[config.mk]
export PLATFORM = ihp-sg13g2
export DESIGN_NAME = display_scheduler
export DESIGN_NICKNAME = d
export VERILOG_FILES = /design/src/rtl/display_scheduler.sv
export SDC_FILE = /design/constraint.sdc
export NUM_CORES = 1
export LEC_CHECK = 0
export BUFFER_PORTS_ARGS = -buffer_cell sg13g2_buf_2
export CORE_AREA = 24 24 117 120
export CTS_CLUSTER_SIZE = 4
export DETAILED_ROUTE_END_ITERATION = 10
export DIE_AREA = 0 0 141 144
export HOLD_SLACK_MARGIN = 0.03
export PLACE_DENSITY_LB_ADDON = 0.1
export SKIP_LAST_GASP = 1
export SLEW_MARGIN = 20
export SYNTH_ARGS = -nofsm -noshare
export SYNTH_HDL_FRONTEND = slang
export SYNTH_SLANG_ARGS = --single-unit
[constraint.sdc]
create_clock -name clk -period 1.4 [get_ports clk]
set_input_delay 0.14 -clock clk [delete_from_list [all_inputs] [get_ports clk]]
set_output_delay 0.14 -clock clk [all_outputs]
set_load 0.05 [all_outputs]
[src/rtl/display_scheduler.sv]
// Mode sequencer for the seven-segment display selector: arbitrates VIP and
// static-data requests, times each dwell and publishes remaining seconds as BCD.
module display_scheduler #(
  parameter int TICK_CYC = 100_000_000,
  parameter int VIP_SEC  = 10,
  parameter int DATA_SEC = 5
) (
  input  logic       clk,
  input  logic       rst,
  input  logic       enable,
  input  logic       vip_req,
  input  logic       data_req,
  output logic [1:0] mode,
  output logic       vip_ack,
  output logic       data_ack,
  output logic [3:0] remain1,
  output logic [3:0] remain0
);

  localparam int PW = (TICK_CYC > 2) ? $clog2(TICK_CYC) : 1;

  localparam logic [1:0] S_OFF    = 2'b00;
  localparam logic [1:0] S_FLOW   = 2'b01;
  localparam logic [1:0] S_VIP    = 2'b10;
  localparam logic [1:0] S_STATIC = 2'b11;

  localparam logic [3:0]    VIP_T   = 4'(VIP_SEC / 10);
  localparam logic [3:0]    VIP_U   = 4'(VIP_SEC % 10);
  localparam logic [3:0]    DATA_T  = 4'(DATA_SEC / 10);
  localparam logic [3:0]    DATA_U  = 4'(DATA_SEC % 10);
  localparam logic [PW-1:0] PRE_TOP = PW'(TICK_CYC - 1);

  logic [1:0]    state_q, state_d;
  logic [1:0]    mode_q, mode_d;
  logic [3:0]    rem1_q, rem1_d;
  logic [3:0]    rem0_q, rem0_d;
  logic [PW-1:0] pre_q, pre_d;
  logic          pend_q, pend_d;
  logic          vack_q, vack_d;
  logic          dack_q, dack_d;
  logic          tick_s;
  logic          expire_s;

  assign tick_s   = (pre_q == PRE_TOP);
  assign expire_s = tick_s && (rem1_q == 4'd0) && (rem0_q == 4'd1);

  // Next-state, dwell counter and acknowledge logic.
  always_comb begin
    state_d = state_q;
    rem1_d  = rem1_q;
    rem0_d  = rem0_q;
    pre_d   = pre_q;
    pend_d  = pend_q;
    vack_d  = 1'b0;
    dack_d  = 1'b0;

    // Free-running dwell countdown; request handling below overrides it on loads.
    if (state_q == S_VIP || state_q == S_STATIC) begin
      if (tick_s) begin
        pre_d = {PW{1'b0}};
        if (!expire_s) begin
          if (rem0_q == 4'd0) begin
            rem0_d = 4'd9;
            rem1_d = rem1_q - 4'd1;
          end else begin
            rem0_d = rem0_q - 4'd1;
          end
        end else begin
          rem0_d = rem0_q;
        end
      end else begin
        pre_d = pre_q + PW'(1);
      end
    end else begin
      pre_d = pre_q;
    end

    if (!enable) begin
      state_d = S_OFF;
      pend_d  = 1'b0;
      rem1_d  = 4'd0;
      rem0_d  = 4'd0;
      pre_d   = {PW{1'b0}};
    end else begin
      case (state_q)
        S_OFF: begin
          state_d = S_FLOW;
        end
        S_FLOW: begin
          if (vip_req) begin
            state_d = S_VIP;
            {rem1_d, rem0_d} = {VIP_T, VIP_U};
            pre_d   = {PW{1'b0}};
            vack_d  = 1'b1;
            pend_d  = data_req;
            dack_d  = data_req;
          end else if (data_req) begin
            state_d = S_STATIC;
            {rem1_d, rem0_d} = {DATA_T, DATA_U};
            pre_d   = {PW{1'b0}};
            dack_d  = 1'b1;
          end else begin
            state_d = S_FLOW;
          end
        end
        S_VIP: begin
          if (data_req) begin
            pend_d = 1'b1;
            dack_d = 1'b1;
          end else begin
            pend_d = pend_q;
          end
          if (vip_req) begin
            {rem1_d, rem0_d} = {VIP_T, VIP_U};
            pre_d  = {PW{1'b0}};
            vack_d = 1'b1;
          end else if (expire_s) begin
            // A data request arriving in the expiry cycle still counts as pending.
            if (pend_q || data_req) begin
              state_d = S_STATIC;
              {rem1_d, rem0_d} = {DATA_T, DATA_U};
              pre_d   = {PW{1'b0}};
              pend_d  = 1'b0;
            end else begin
              state_d = S_FLOW;
              {rem1_d, rem0_d} = 8'h00;
              pre_d   = {PW{1'b0}};
            end
          end else begin
            state_d = S_VIP;
          end
        end
        S_STATIC: begin
          if (vip_req) begin
            state_d = S_VIP;
            {rem1_d, rem0_d} = {VIP_T, VIP_U};
            pre_d   = {PW{1'b0}};
            vack_d  = 1'b1;
            pend_d  = data_req;
            dack_d  = data_req;
          end else if (data_req) begin
            {rem1_d, rem0_d} = {DATA_T, DATA_U};
            pre_d   = {PW{1'b0}};
            dack_d  = 1'b1;
          end else if (expire_s) begin
            state_d = S_FLOW;
            {rem1_d, rem0_d} = 8'h00;
            pre_d   = {PW{1'b0}};
          end else begin
            state_d = S_STATIC;
          end
        end
        default: begin
          state_d = S_OFF;
          pend_d  = 1'b0;
          {rem1_d, rem0_d} = 8'h00;
          pre_d   = {PW{1'b0}};
        end
      endcase
    end
  end

  // Registered mode decode of the next state.
  always_comb begin
    case (state_d)
      S_OFF:    mode_d = 2'b00;
      S_FLOW:   mode_d = 2'b01;
      S_VIP:    mode_d = 2'b10;
      S_STATIC: mode_d = 2'b11;
      default:  mode_d = 2'b00;
    endcase
  end

  // State and output registers.
  always_ff @(posedge clk or negedge rst) begin
    if (!rst) begin
      state_q <= S_OFF;
      mode_q  <= 2'b00;
      rem1_q  <= 4'd0;
      rem0_q  <= 4'd0;
      pre_q   <= {PW{1'b0}};
      pend_q  <= 1'b0;
      vack_q  <= 1'b0;
      dack_q  <= 1'b0;
    end else begin
      state_q <= state_d;
      mode_q  <= mode_d;
      rem1_q  <= rem1_d;
      rem0_q  <= rem0_d;
      pre_q   <= pre_d;
      pend_q  <= pend_d;
      vack_q  <= vack_d;
      dack_q  <= dack_d;
    end
  end

  assign mode     = mode_q;
  assign vip_ack  = vack_q;
  assign data_ack = dack_q;
  assign remain1  = rem1_q;
  assign remain0  = rem0_q;

endmodule

==> results of run 1 <==
## stage by stage
stage	total power (W)	setup slack [ns]	utilization, %	area (um^2)	hold WS [ns]
3_5_place_dp	0.00194	0.0190	53.4	4490	0.312
3_3_place_gp	0.00194	0.0258	53.4	4490	0.312
2_1_floorplan	0.00183	0.0808	-	4150	0.236
6_report	0.00249	0.103	56.8	4770	0.117
5_1_grt	0.00259	0.0161	56.8	4770	0.0988
4_1_cts	0.00251	0.0210	55.9	4700	0.107
## how the worst min path moves through the flow
stage / startpoint / endpoint / cells past startpoint
floorplan: rst / data_ack$_DFF_PN0_ / 0
global route: data_req / data_ack$_DFF_PN0_ / 2
CTS: data_req / data_ack$_DFF_PN0_ / 2
detailed placement: pre_q[23]$_DFF_PN0_ / pre_q[23]$_DFF_PN0_ / 2
finish: data_req / data_ack$_DFF_PN0_ / 2
global placement: pre_q[26]$_DFF_PN0_ / pre_q[26]$_DFF_PN0_ / 2
## flip-flops by register name (all words and copies together), names as in the netlist
signal,cells
pend_q,1
data_ack,1
pre_q,27
remain0,4
mode,2
vip_ack,1
remain1,4
## timing repair
action,CTS,global route
setup endpoints to repair,2,24
setup buffers,1,7
hold buffers,0,0
resized for setup,0,3
pin swaps,1,3
## cells by family after synthesis
family | synth area share, %
AND/OR/NAND/NOR | 31.3
flip-flops | 47.2
XOR/XNOR | 9.09
AO/OA/AOI/OAI | 5.81
buffers and inverters | 4.41
multiplexers | 2.18
## final cells by class
class	count	area (um^2)
clock buffer	16	181
sequential	40	1960
multi-input combinational	194	2020
fill	491	3630
inverter	11	59.9
timing repair buffer	65	544
## power by group through the flow
stage                     clock, W  combinational, W  sequential [W]
after CTS                 0.000584          0.000304         0.00162
after floorplan                  0          0.000141         0.00169
after detailed placement         0          0.000303         0.00164
after global placement           0          0.000303         0.00164
final                     0.000572          0.000301         0.00162
after global routing      0.000634          0.000335         0.00162
## routing by layer
layer	wire (um)	up-vias	track usage (%)	part of all wire, %
Metal5	0	-	0	0
Metal4	187	0	0.0663	2.5
Metal3	3150	32	8.11	43
Metal2	4040	848	13.2	55
Metal1	-	1065	-	-
## cells in the mapped netlist, drive strengths merged
library cell,n
a221oi,1
inv,11
nand2b,2
or2,3
or3,1
and4,9
mux2,5
xnor2,16
nor3,20
o21ai,10
and3,5
nor2,37
and2,9
nand3,9
a21o,2
nand3b,2
nand2,14
nand4,12
buf,13
nor2b,4
dfrbpq,40
xor2,10
a22oi,1
nor4,10
a21oi,11
or4,1
## layout by cell type, fill, tap and decap left out, types with 3 or more instances in the layout
cell	count
buf_1	46
dfrbpq_1	39
nor2_1	37
buf_2	23
nor3_1	19
xnor2_1	16
nand2_1	13
nand4_1	12
inv_1	11
a21oi_1	11
buf_4	11
o21ai_1	10
xor2_1	10
and4_1	9
and2_1	9
nand3_1	9
nor4_1	8
and3_1	5
mux2_1	5
nor2b_1	4
or2_1	3
==> results.cfg, run 1 <==
[drt]
drt_first_iter_violations = 145
vias_per_cell = 5.97
drc_errors = 0
wl_um = 7380
drt_first_pass_iters = 4
avgRoutedWirePerCell_um = 22.7
final_antenna_net_count = 0
via_count = 1945

[logic_synthesis]
synth_nets = 263
ys_seq_elements = 40
ys_seq_area_share_pct = 47.2
ys_types = 31
yosysTopAreaCell = dfrbpq_1
syn_area_per_cell_um2 = 16.1
synthesis.area_um2 = 4150
ys_warn_count = 1
yosys.area.top_type_share_pct = 47.2
synth_area_leaders = dfrbpq_1 47%, nor2_1 6.5%, xnor2_1 5.6%
syn_inst = 258

[power_and_ir_drop]
power.leakage_nw = 239
powerDensity_nw_per_um2 = 522
swShare_pct = 20.0
p_switching_w = 0.000497
pwr-share-seq_pct = 64.9
p_int_w = 0.00199
ir_drop_mv = 4.89
pwr-share-comb_pct = 12.1
pwr-share-clk_pct = 23.0

[clock_network]
root_buffer = buf_4
clockBufferDepth = 2
tritoncts = done
cts.sinks = 40
path_clk_slew_ns = 0.05
htreeDepth = 3
cts_buffers = 9
insertion_delay_ns = 0.23

[sta]
rsz0062_at_grt = no
slew_headroom_pct = 89.0
period_share_pct = 92.7
setup_viol = 0
min_period_ns = 1.30
fmax_mhz = 771
setup_tns_ns = 0
drv_fanout = 0
drv_slew = 0
final-hold-violation-count = 0
worst_pin_slew_ns = 0.276
fin_worst_skew_ns = 0.00370

[job]
cap_violations = 0

[global_route]
grt_usage_pct = 5.21
antenna_found_initial = 0
grt_pass1_vias = 2003
grt_max_degree = 9
grt-ovfl-total = 0
grt_pass1_wl_um = 12100

[floorplan]
tapCellCount = 0
core_um2 = 8400
rows = 24
die_y_um = 144
io_pins = 17
die_x_um = 141
die_area_um2 = 20300
start_util_pct = 49.4

[worst_setup_path]
crit_fanout = 7
path_depth = 6
crit_family = simple AND/OR/NAND/NOR gates
r2r_start = pre_q[20]$_DFF_PN0_
rr_endpoint = remain1[0]$_DFF_PN0_
r2r_cells = 6
crit_chain = and4_1, nand2_2, or3_1, buf_2, a221oi_1, nand3b_1
critPathArrivalTime_ns = 1.40
endpoint = remain1[0]$_DFF_PN0_
cp.required_ns = 1.50
crit_slowest_cell = dfrbpq_1
path_class = flip-flop to flip-flop
endpoint_kind = flip-flop
path_buf_inv = 1
critPathLaunchType = flip-flop
crit_path_start = pre_q[20]$_DFF_PN0_
slowest_delay_ns = 0.23
r2r_slack_ns = 0.10

[place]
io_buffers = 16
dp.cells = 302
hpwl_um = 5460
gp_congestion = 0.502

[cells_and_area]
diodes = 0
nNetsFinal = 326
layout-drive-gt1-share_pct = 12.3
syn2layout_area_growth_pct = 14.9
stdcell_count = 326

[run_status]
run_status = finished, final reports clean

[hold_path]
hold_class = primary input to flip-flop
Power figures use the tool's default switching activity.
==> run 2: changes to the inputs <==
--- a/config.mk
+++ b/config.mk
@@ -11,7 +11,7 @@
 export DETAILED_ROUTE_END_ITERATION = 10
 export DIE_AREA = 0 0 141 144
 export HOLD_SLACK_MARGIN = 0.03
-export PLACE_DENSITY_LB_ADDON = 0.1
+export PLACE_DENSITY = 0.82
 export SKIP_LAST_GASP = 1
 export SLEW_MARGIN = 20
 export SYNTH_ARGS = -nofsm -noshare
==> results.cfg, run 2 (same netlist as run 1, synthesis figures left out) <==
[sta]
fin_worst_skew_ns = 0.00861
period_share_pct = 92.5
slew_headroom_pct = 86.7
rsz0062_at_grt = yes
final-hold-violation-count = 0
fmax_mhz = 772
drv_fanout = 0
setup_tns_ns = 0
fin_ws_ns = 0.105
min_period_ns = 1.30
drv_slew = 0
worst_pin_slew_ns = 0.333
setup_viol = 0

[clock_network]
insertion_delay_ns = 0.23
root_buffer = buf_4
tritoncts = done
clockBufferDepth = 2
cts_hold_buf = 0
htreeDepth = 3
cts_buffers = 9
path_clk_slew_ns = 0.05
cts.sinks = 40

[place]
io_buffers = 16
hpwl_um = 5400
gp_congestion = 0.514
pre_cts_ws_ns = 0.0645

[global_route]
grt_max_degree = 9
grt_usage_pct = 5.02
grt-ovfl-total = 0
antenna_found_initial = 0
grt_pass1_vias = 1963
grt_pass1_wl_um = 11700

[floorplan]
die_x_um = 141
start_util_pct = 49.4
die_area_um2 = 20300
tapCellCount = 0
rows = 24
io_pins = 17
die_y_um = 144
core_um2 = 8400

[cells_and_area]
largest_register_ffs = 27
final_common_cell = dfrbpq_1
nNetsFinal = 312
diodes = 0
syn2layout_area_growth_pct = 12.8
final_util_pct = 55.7
layout-drive-gt1-share_pct = 11.5
top_register = pre_q
fillers = 466
mostFrequentLayoutCells = 39 x dfrbpq_1, 38 x buf_1, 37 x nor2_1

[drt]
wl_um = 7180
drt_first_iter_violations = 128
vias_per_cell = 6.25
drc_errors = 0
drt_first_pass_iters = 4
final_antenna_net_count = 0
avgRoutedWirePerCell_um = 23.0
via_count = 1949

[power_and_ir_drop]
pwr-share-comb_pct = 11.7
swShare_pct = 19.6
power.leakage_nw = 251
p_switching_w = 0.000486
ir_drop_mv = 3.45
p_int_w = 0.00199
pwr-share-seq_pct = 65.7
pwr-share-clk_pct = 22.7
power_w = 0.00248
powerDensity_nw_per_um2 = 529

[run_status]
run_status = finished, final reports clean

[worst_setup_path]
crit_fanout = 8
cp.required_ns = 1.50
path_class = flip-flop to flip-flop
critPathArrivalTime_ns = 1.40
endpoint_kind = flip-flop
r2r_cells = 7
critPathLaunchType = flip-flop

[hold_path]
hold_depth = 2
hold_class = primary input to flip-flop

[job]
cap_violations = 0
-- run 2: cell type report --
| class | instances | area, um^2 | area share [%] |
|---|---|---|---|
| timing repair buffer | 51 | 435 | 9.30 |
| sequential | 40 | 1960 | 41.9 |
| clock buffer | 16 | 181 | 3.87 |
| inverter | 11 | 59.9 | 1.28 |
| multi-input combinational | 194 | 2040 | 43.7 |
-- run 2: worst max-delay path: stages, from the launching register on --
cell and delay (ns):
dfrbpq_2 0.23, and4_2 0.23, nand3_1 0.11, buf_2 0.14, buf_1 0.12, nor4_2 0.17, xnor2_1 0.12, nor2_1 0.04
-- run 2: metrics by stage --
| stage | cells | instance area (um^2) | hold slack (ns) |
|---|---|---|---|
| floorplan | 258 | 4150 | 0.236 |
| detailed placement | 295 | 4440 | 0.317 |
| finish | 312 | 4680 | 0.111 |
| global route | 312 | 4680 | 0.0886 |
| global placement | 295 | 4440 | 0.314 |
| CTS | 311 | 4620 | 0.0979 |
-- run 2: layer usage --
| metal | GRT usage (%) | vias to the layer above | routed length, um |
|---|---|---|---|
| Metal3 | 8.11 | 33 | 3230 |
| Metal1 | - | 1031 | - |
| Metal2 | 12.4 | 885 | 3790 |
| Metal5 | 0 | - | 0 |
| Metal4 | 0 | 0 | 153 |
-- run 2: final timing paths --
path / slack, ns / from / to
setup reg to reg: 0.10 / mode[1]$_DFF_PN0_ / pre_q[21]$_DFF_PN0_
hold / removal: 0.11 / data_req / data_ack$_DFF_PN0_
max in group asynchronous: 0.85 / rst / pre_q[1]$_DFF_PN0_
setup / recovery: 0.10 / mode[1]$_DFF_PN0_ / pre_q[21]$_DFF_PN0_
hold reg to reg: 0.34 / pre_q[23]$_DFF_PN0_ / pre_q[23]$_DFF_PN0_
min in group asynchronous: 0.15 / rst / remain0[1]$_DFF_PN0_
-- run 2: power by group through the flow --
stage / logic, W / clock network (W) / registers [W]
2_1_floorplan: 0.000141 / 0 / 0.00169
3_3_place_gp: 0.000286 / 0 / 0.00164
5_1_grt: 0.000316 / 0.000639 / 0.00163
3_5_place_dp: 0.000288 / 0 / 0.00165
6_report: 0.000289 / 0.000562 / 0.00163
4_1_cts: 0.000290 / 0.000581 / 0.00163
-- run 2: repair_timing --
| action | 4_1_cts | 5_1_grt |
|---|---|---|
| setup buffers | 0 | 1 |
| gates resized for setup | 0 | 5 |
| setup endpoints to repair | 0 | 13 |
==> run 3: changes to the inputs <==
--- a/config.mk
+++ b/config.mk
@@ -5,13 +5,14 @@
 export SDC_FILE = /design/constraint.sdc
 export NUM_CORES = 1
 export LEC_CHECK = 0
+export ABC_AREA = 1
 export BUFFER_PORTS_ARGS = -buffer_cell sg13g2_buf_2
-export CORE_AREA = 24 24 117 120
+export CORE_AREA = 24 24 113 116
 export CTS_CLUSTER_SIZE = 4
 export DETAILED_ROUTE_END_ITERATION = 10
-export DIE_AREA = 0 0 141 144
+export DIE_AREA = 0 0 137 140
 export HOLD_SLACK_MARGIN = 0.03
-export PLACE_DENSITY = 0.82
+export PLACE_DENSITY = 0.83
 export SKIP_LAST_GASP = 1
 export SLEW_MARGIN = 20
 export SYNTH_ARGS = -nofsm -noshare
==> results.cfg, run 3 <==
[run_status]
run_status = finished with violations
violations = setup timing

[sta]
min_period_ns = 1.43
fin_worst_skew_ns = 0.00902
final-hold-violation-count = 0
setup_viol = 6
period_share_pct = 102
slew_headroom_pct = 89.9
drv_fanout = 0
fmax_mhz = 698
fin_ws_ns = -0.0326
fin_hold_ws_ns = 0.120
rsz0062_at_grt = yes
worst_pin_slew_ns = 0.254
drv_slew = 0

[drt]
via_count = 2257
drc_errors = 0
wl_metal4_um = 453
metal2_length_um = 4250
wl_metal3_um = 3260
routed.top_layer = Metal4
avgRoutedWirePerCell_um = 21.4
wl_um = 7960
drt_first_pass_iters = 4
vias_per_cell = 6.05
final_antenna_net_count = 0
drt_first_iter_violations = 156

[clock_network]
htreeDepth = 3
tritoncts = done
clockBufferDepth = 2
path_clk_slew_ns = 0.04
root_buffer = buf_4
cts_hold_buf = 0
cts_buffers = 9
cts.sinks = 40
insertion_delay_ns = 0.23

[floorplan]
io_pins = 17
die_area_um2 = 19200
die_y_um = 140
start_util_pct = 50.0
tapCellCount = 0
die_x_um = 137
rows = 23
core_um2 = 7720

[logic_synthesis]
yosysTopAreaCell = dfrbpq_1
ys_types = 21
synth_area_leaders = dfrbpq_1 51%, nor3_1 8.2%, nor2_1 7.9%
ys_seq_elements = 40
ys_seq_area_share_pct = 50.8
syn_inst = 276
syn_area_per_cell_um2 = 14.0
synth_nets = 281
ys_warn_count = 1
synth_common_cells = 47 x inv_1, 42 x nor2_1, 40 x dfrbpq_1
synth_flop_cell = dfrbpq_1
synthesis.area_um2 = 3860
synthMostInstantiatedCell = inv_1
yosys.area.top_type_share_pct = 50.8

[global_route]
grt_pass1_wl_um = 12000
grt-ovfl-total = 0
grt_pass1_vias = 2100
antenna_found_initial = 0
grt_max_degree = 9
grt_usage_pct = 5.30

[hold_path]
hold_class = primary input to asynchronous set/reset pin

[cells_and_area]
diodes = 0
top_register = pre_q
layout-drive-gt1-share_pct = 20.9
final_common_cell = buf_1
largest_register_ffs = 27
final_util_pct = 62.9
syn2layout_area_growth_pct = 25.8
mostFrequentLayoutCells = 61 x buf_1, 44 x inv_1, 35 x dfrbpq_1
fillers = 382
nNetsFinal = 373

[power_and_ir_drop]
swShare_pct = 17.5
power_w = 0.00232
p_switching_w = 0.000407
pwr-share-clk_pct = 24.2
pwr-share-comb_pct = 7.4
pwr-share-seq_pct = 68.4
p_int_w = 0.00191
powerDensity_nw_per_um2 = 478
ir_drop_mv = 3.28
power.leakage_nw = 203

[worst_setup_path]
crit_family = simple AND/OR/NAND/NOR gates
cp.required_ns = 1.51
path_class = flip-flop to flip-flop
crit_slowest_cell = dfrbpq_2
critPathLaunchType = flip-flop
slowest_delay_ns = 0.19
crit_fanout = 3
endpoint_kind = flip-flop
critPathArrivalTime_ns = 1.54
path_buf_inv = 2
crit_chain = nand2_2, nor3_2, nand4_1, buf_2, buf_2, nor2_2, nand3b_1, nor3_2, nand3_1, nand2_1, nor2b_1

[place]
gp_congestion = 0.462
io_buffers = 16
hpwl_um = 5330
pre_cts_ws_ns = -0.0660

[job]
cap_violations = 0
==> run 3: changes by cell type in the layout (fill, tap and decap cells not counted), moves of 7 or more <==
cell     before  now
inv_1        11   44
nand2_1      14   34
xnor2_1      16    1
xor2_1       10    0
and2_1        9    1
nor2_2        0    9
nor3_1       19   26
nor3_2        1   12
buf_1        38   61
buf_2        18   28
and4_1        8    0
==> run 3: repair_timing <==
item | in CTS | in global routing
setup buffers | 22 | 15
gates resized for setup | 8 | 32
pin swaps | 10 | 26
endpoints found under the setup margin | 6 | 30
==> run 3: area by class of cell <==
type | count | area [um^2] | area share (%)
clock buffers | 16 | 181 | 3.74
inverters | 47 | 261 | 5.38
multi-input cells | 188 | 1800 | 37.0
flip-flops and latches | 40 | 1970 | 40.6
repair buffers | 82 | 646 | 13.3
==> run 3: routing by layer <==
layer,track usage (%),vias to the layer above
Metal5,0,-
Metal3,8.13,99
Metal1,-,1125
Metal4,0.0237,0
Metal2,13.8,1033
==> run 3: path summary, 6_finish.rpt <==
path | startpoint | endpoint | slack (ns) | cells past startpoint
hold reg to reg | pre_q[10]$_DFF_PN0_ | pre_q[10]$_DFF_PN0_ | 0.32 | 2
setup reg to reg | mode[1]$_DFF_PN0_ | pre_q[25]$_DFF_PN0_ | -0.03 | 11
min in group clk | enable | vip_ack$_DFF_PN0_ | 0.14 | 3
setup / recovery | mode[1]$_DFF_PN0_ | pre_q[25]$_DFF_PN0_ | -0.03 | 11
max in group asynchronous | rst | pre_q[17]$_DFF_PN0_ | 0.84 | 3
hold / removal | rst | mode[0]$_DFF_PN0_ | 0.12 | 1
==> run 3: power by group through the flow <==
stage,Sequential [W],Combinational (W),Clock [W]
2_1_floorplan,0.00164,0.0000641,0
3_3_place_gp,0.00161,0.000161,0
3_5_place_dp,0.00161,0.000165,0
4_1_cts,0.00159,0.000168,0.000577
5_1_grt,0.00159,0.000190,0.000622
6_report,0.00159,0.000172,0.000561
==> run 3: metrics by stage <==
step,cell area [um^2],std cells,TNS (ns)
final,4850,373,-0.115
after global routing,4850,373,-1.72
after CTS,4660,364,0
after detailed placement,4290,326,-0.160
after global placement,4290,326,-0.0635
after floorplan,3890,276,-0.196
==> run 3: logic make-up after synthesis <==
logic type                count (synthesis)  share of synthesized area, %
AOI/OAI and AO/OA                        25                          5.92
xor gates and xnor gates                  1                         0.376
buffers and inverters                    48                          6.82
DFF                                      40                          50.8
and+or+nand+nor                         162                          36.1
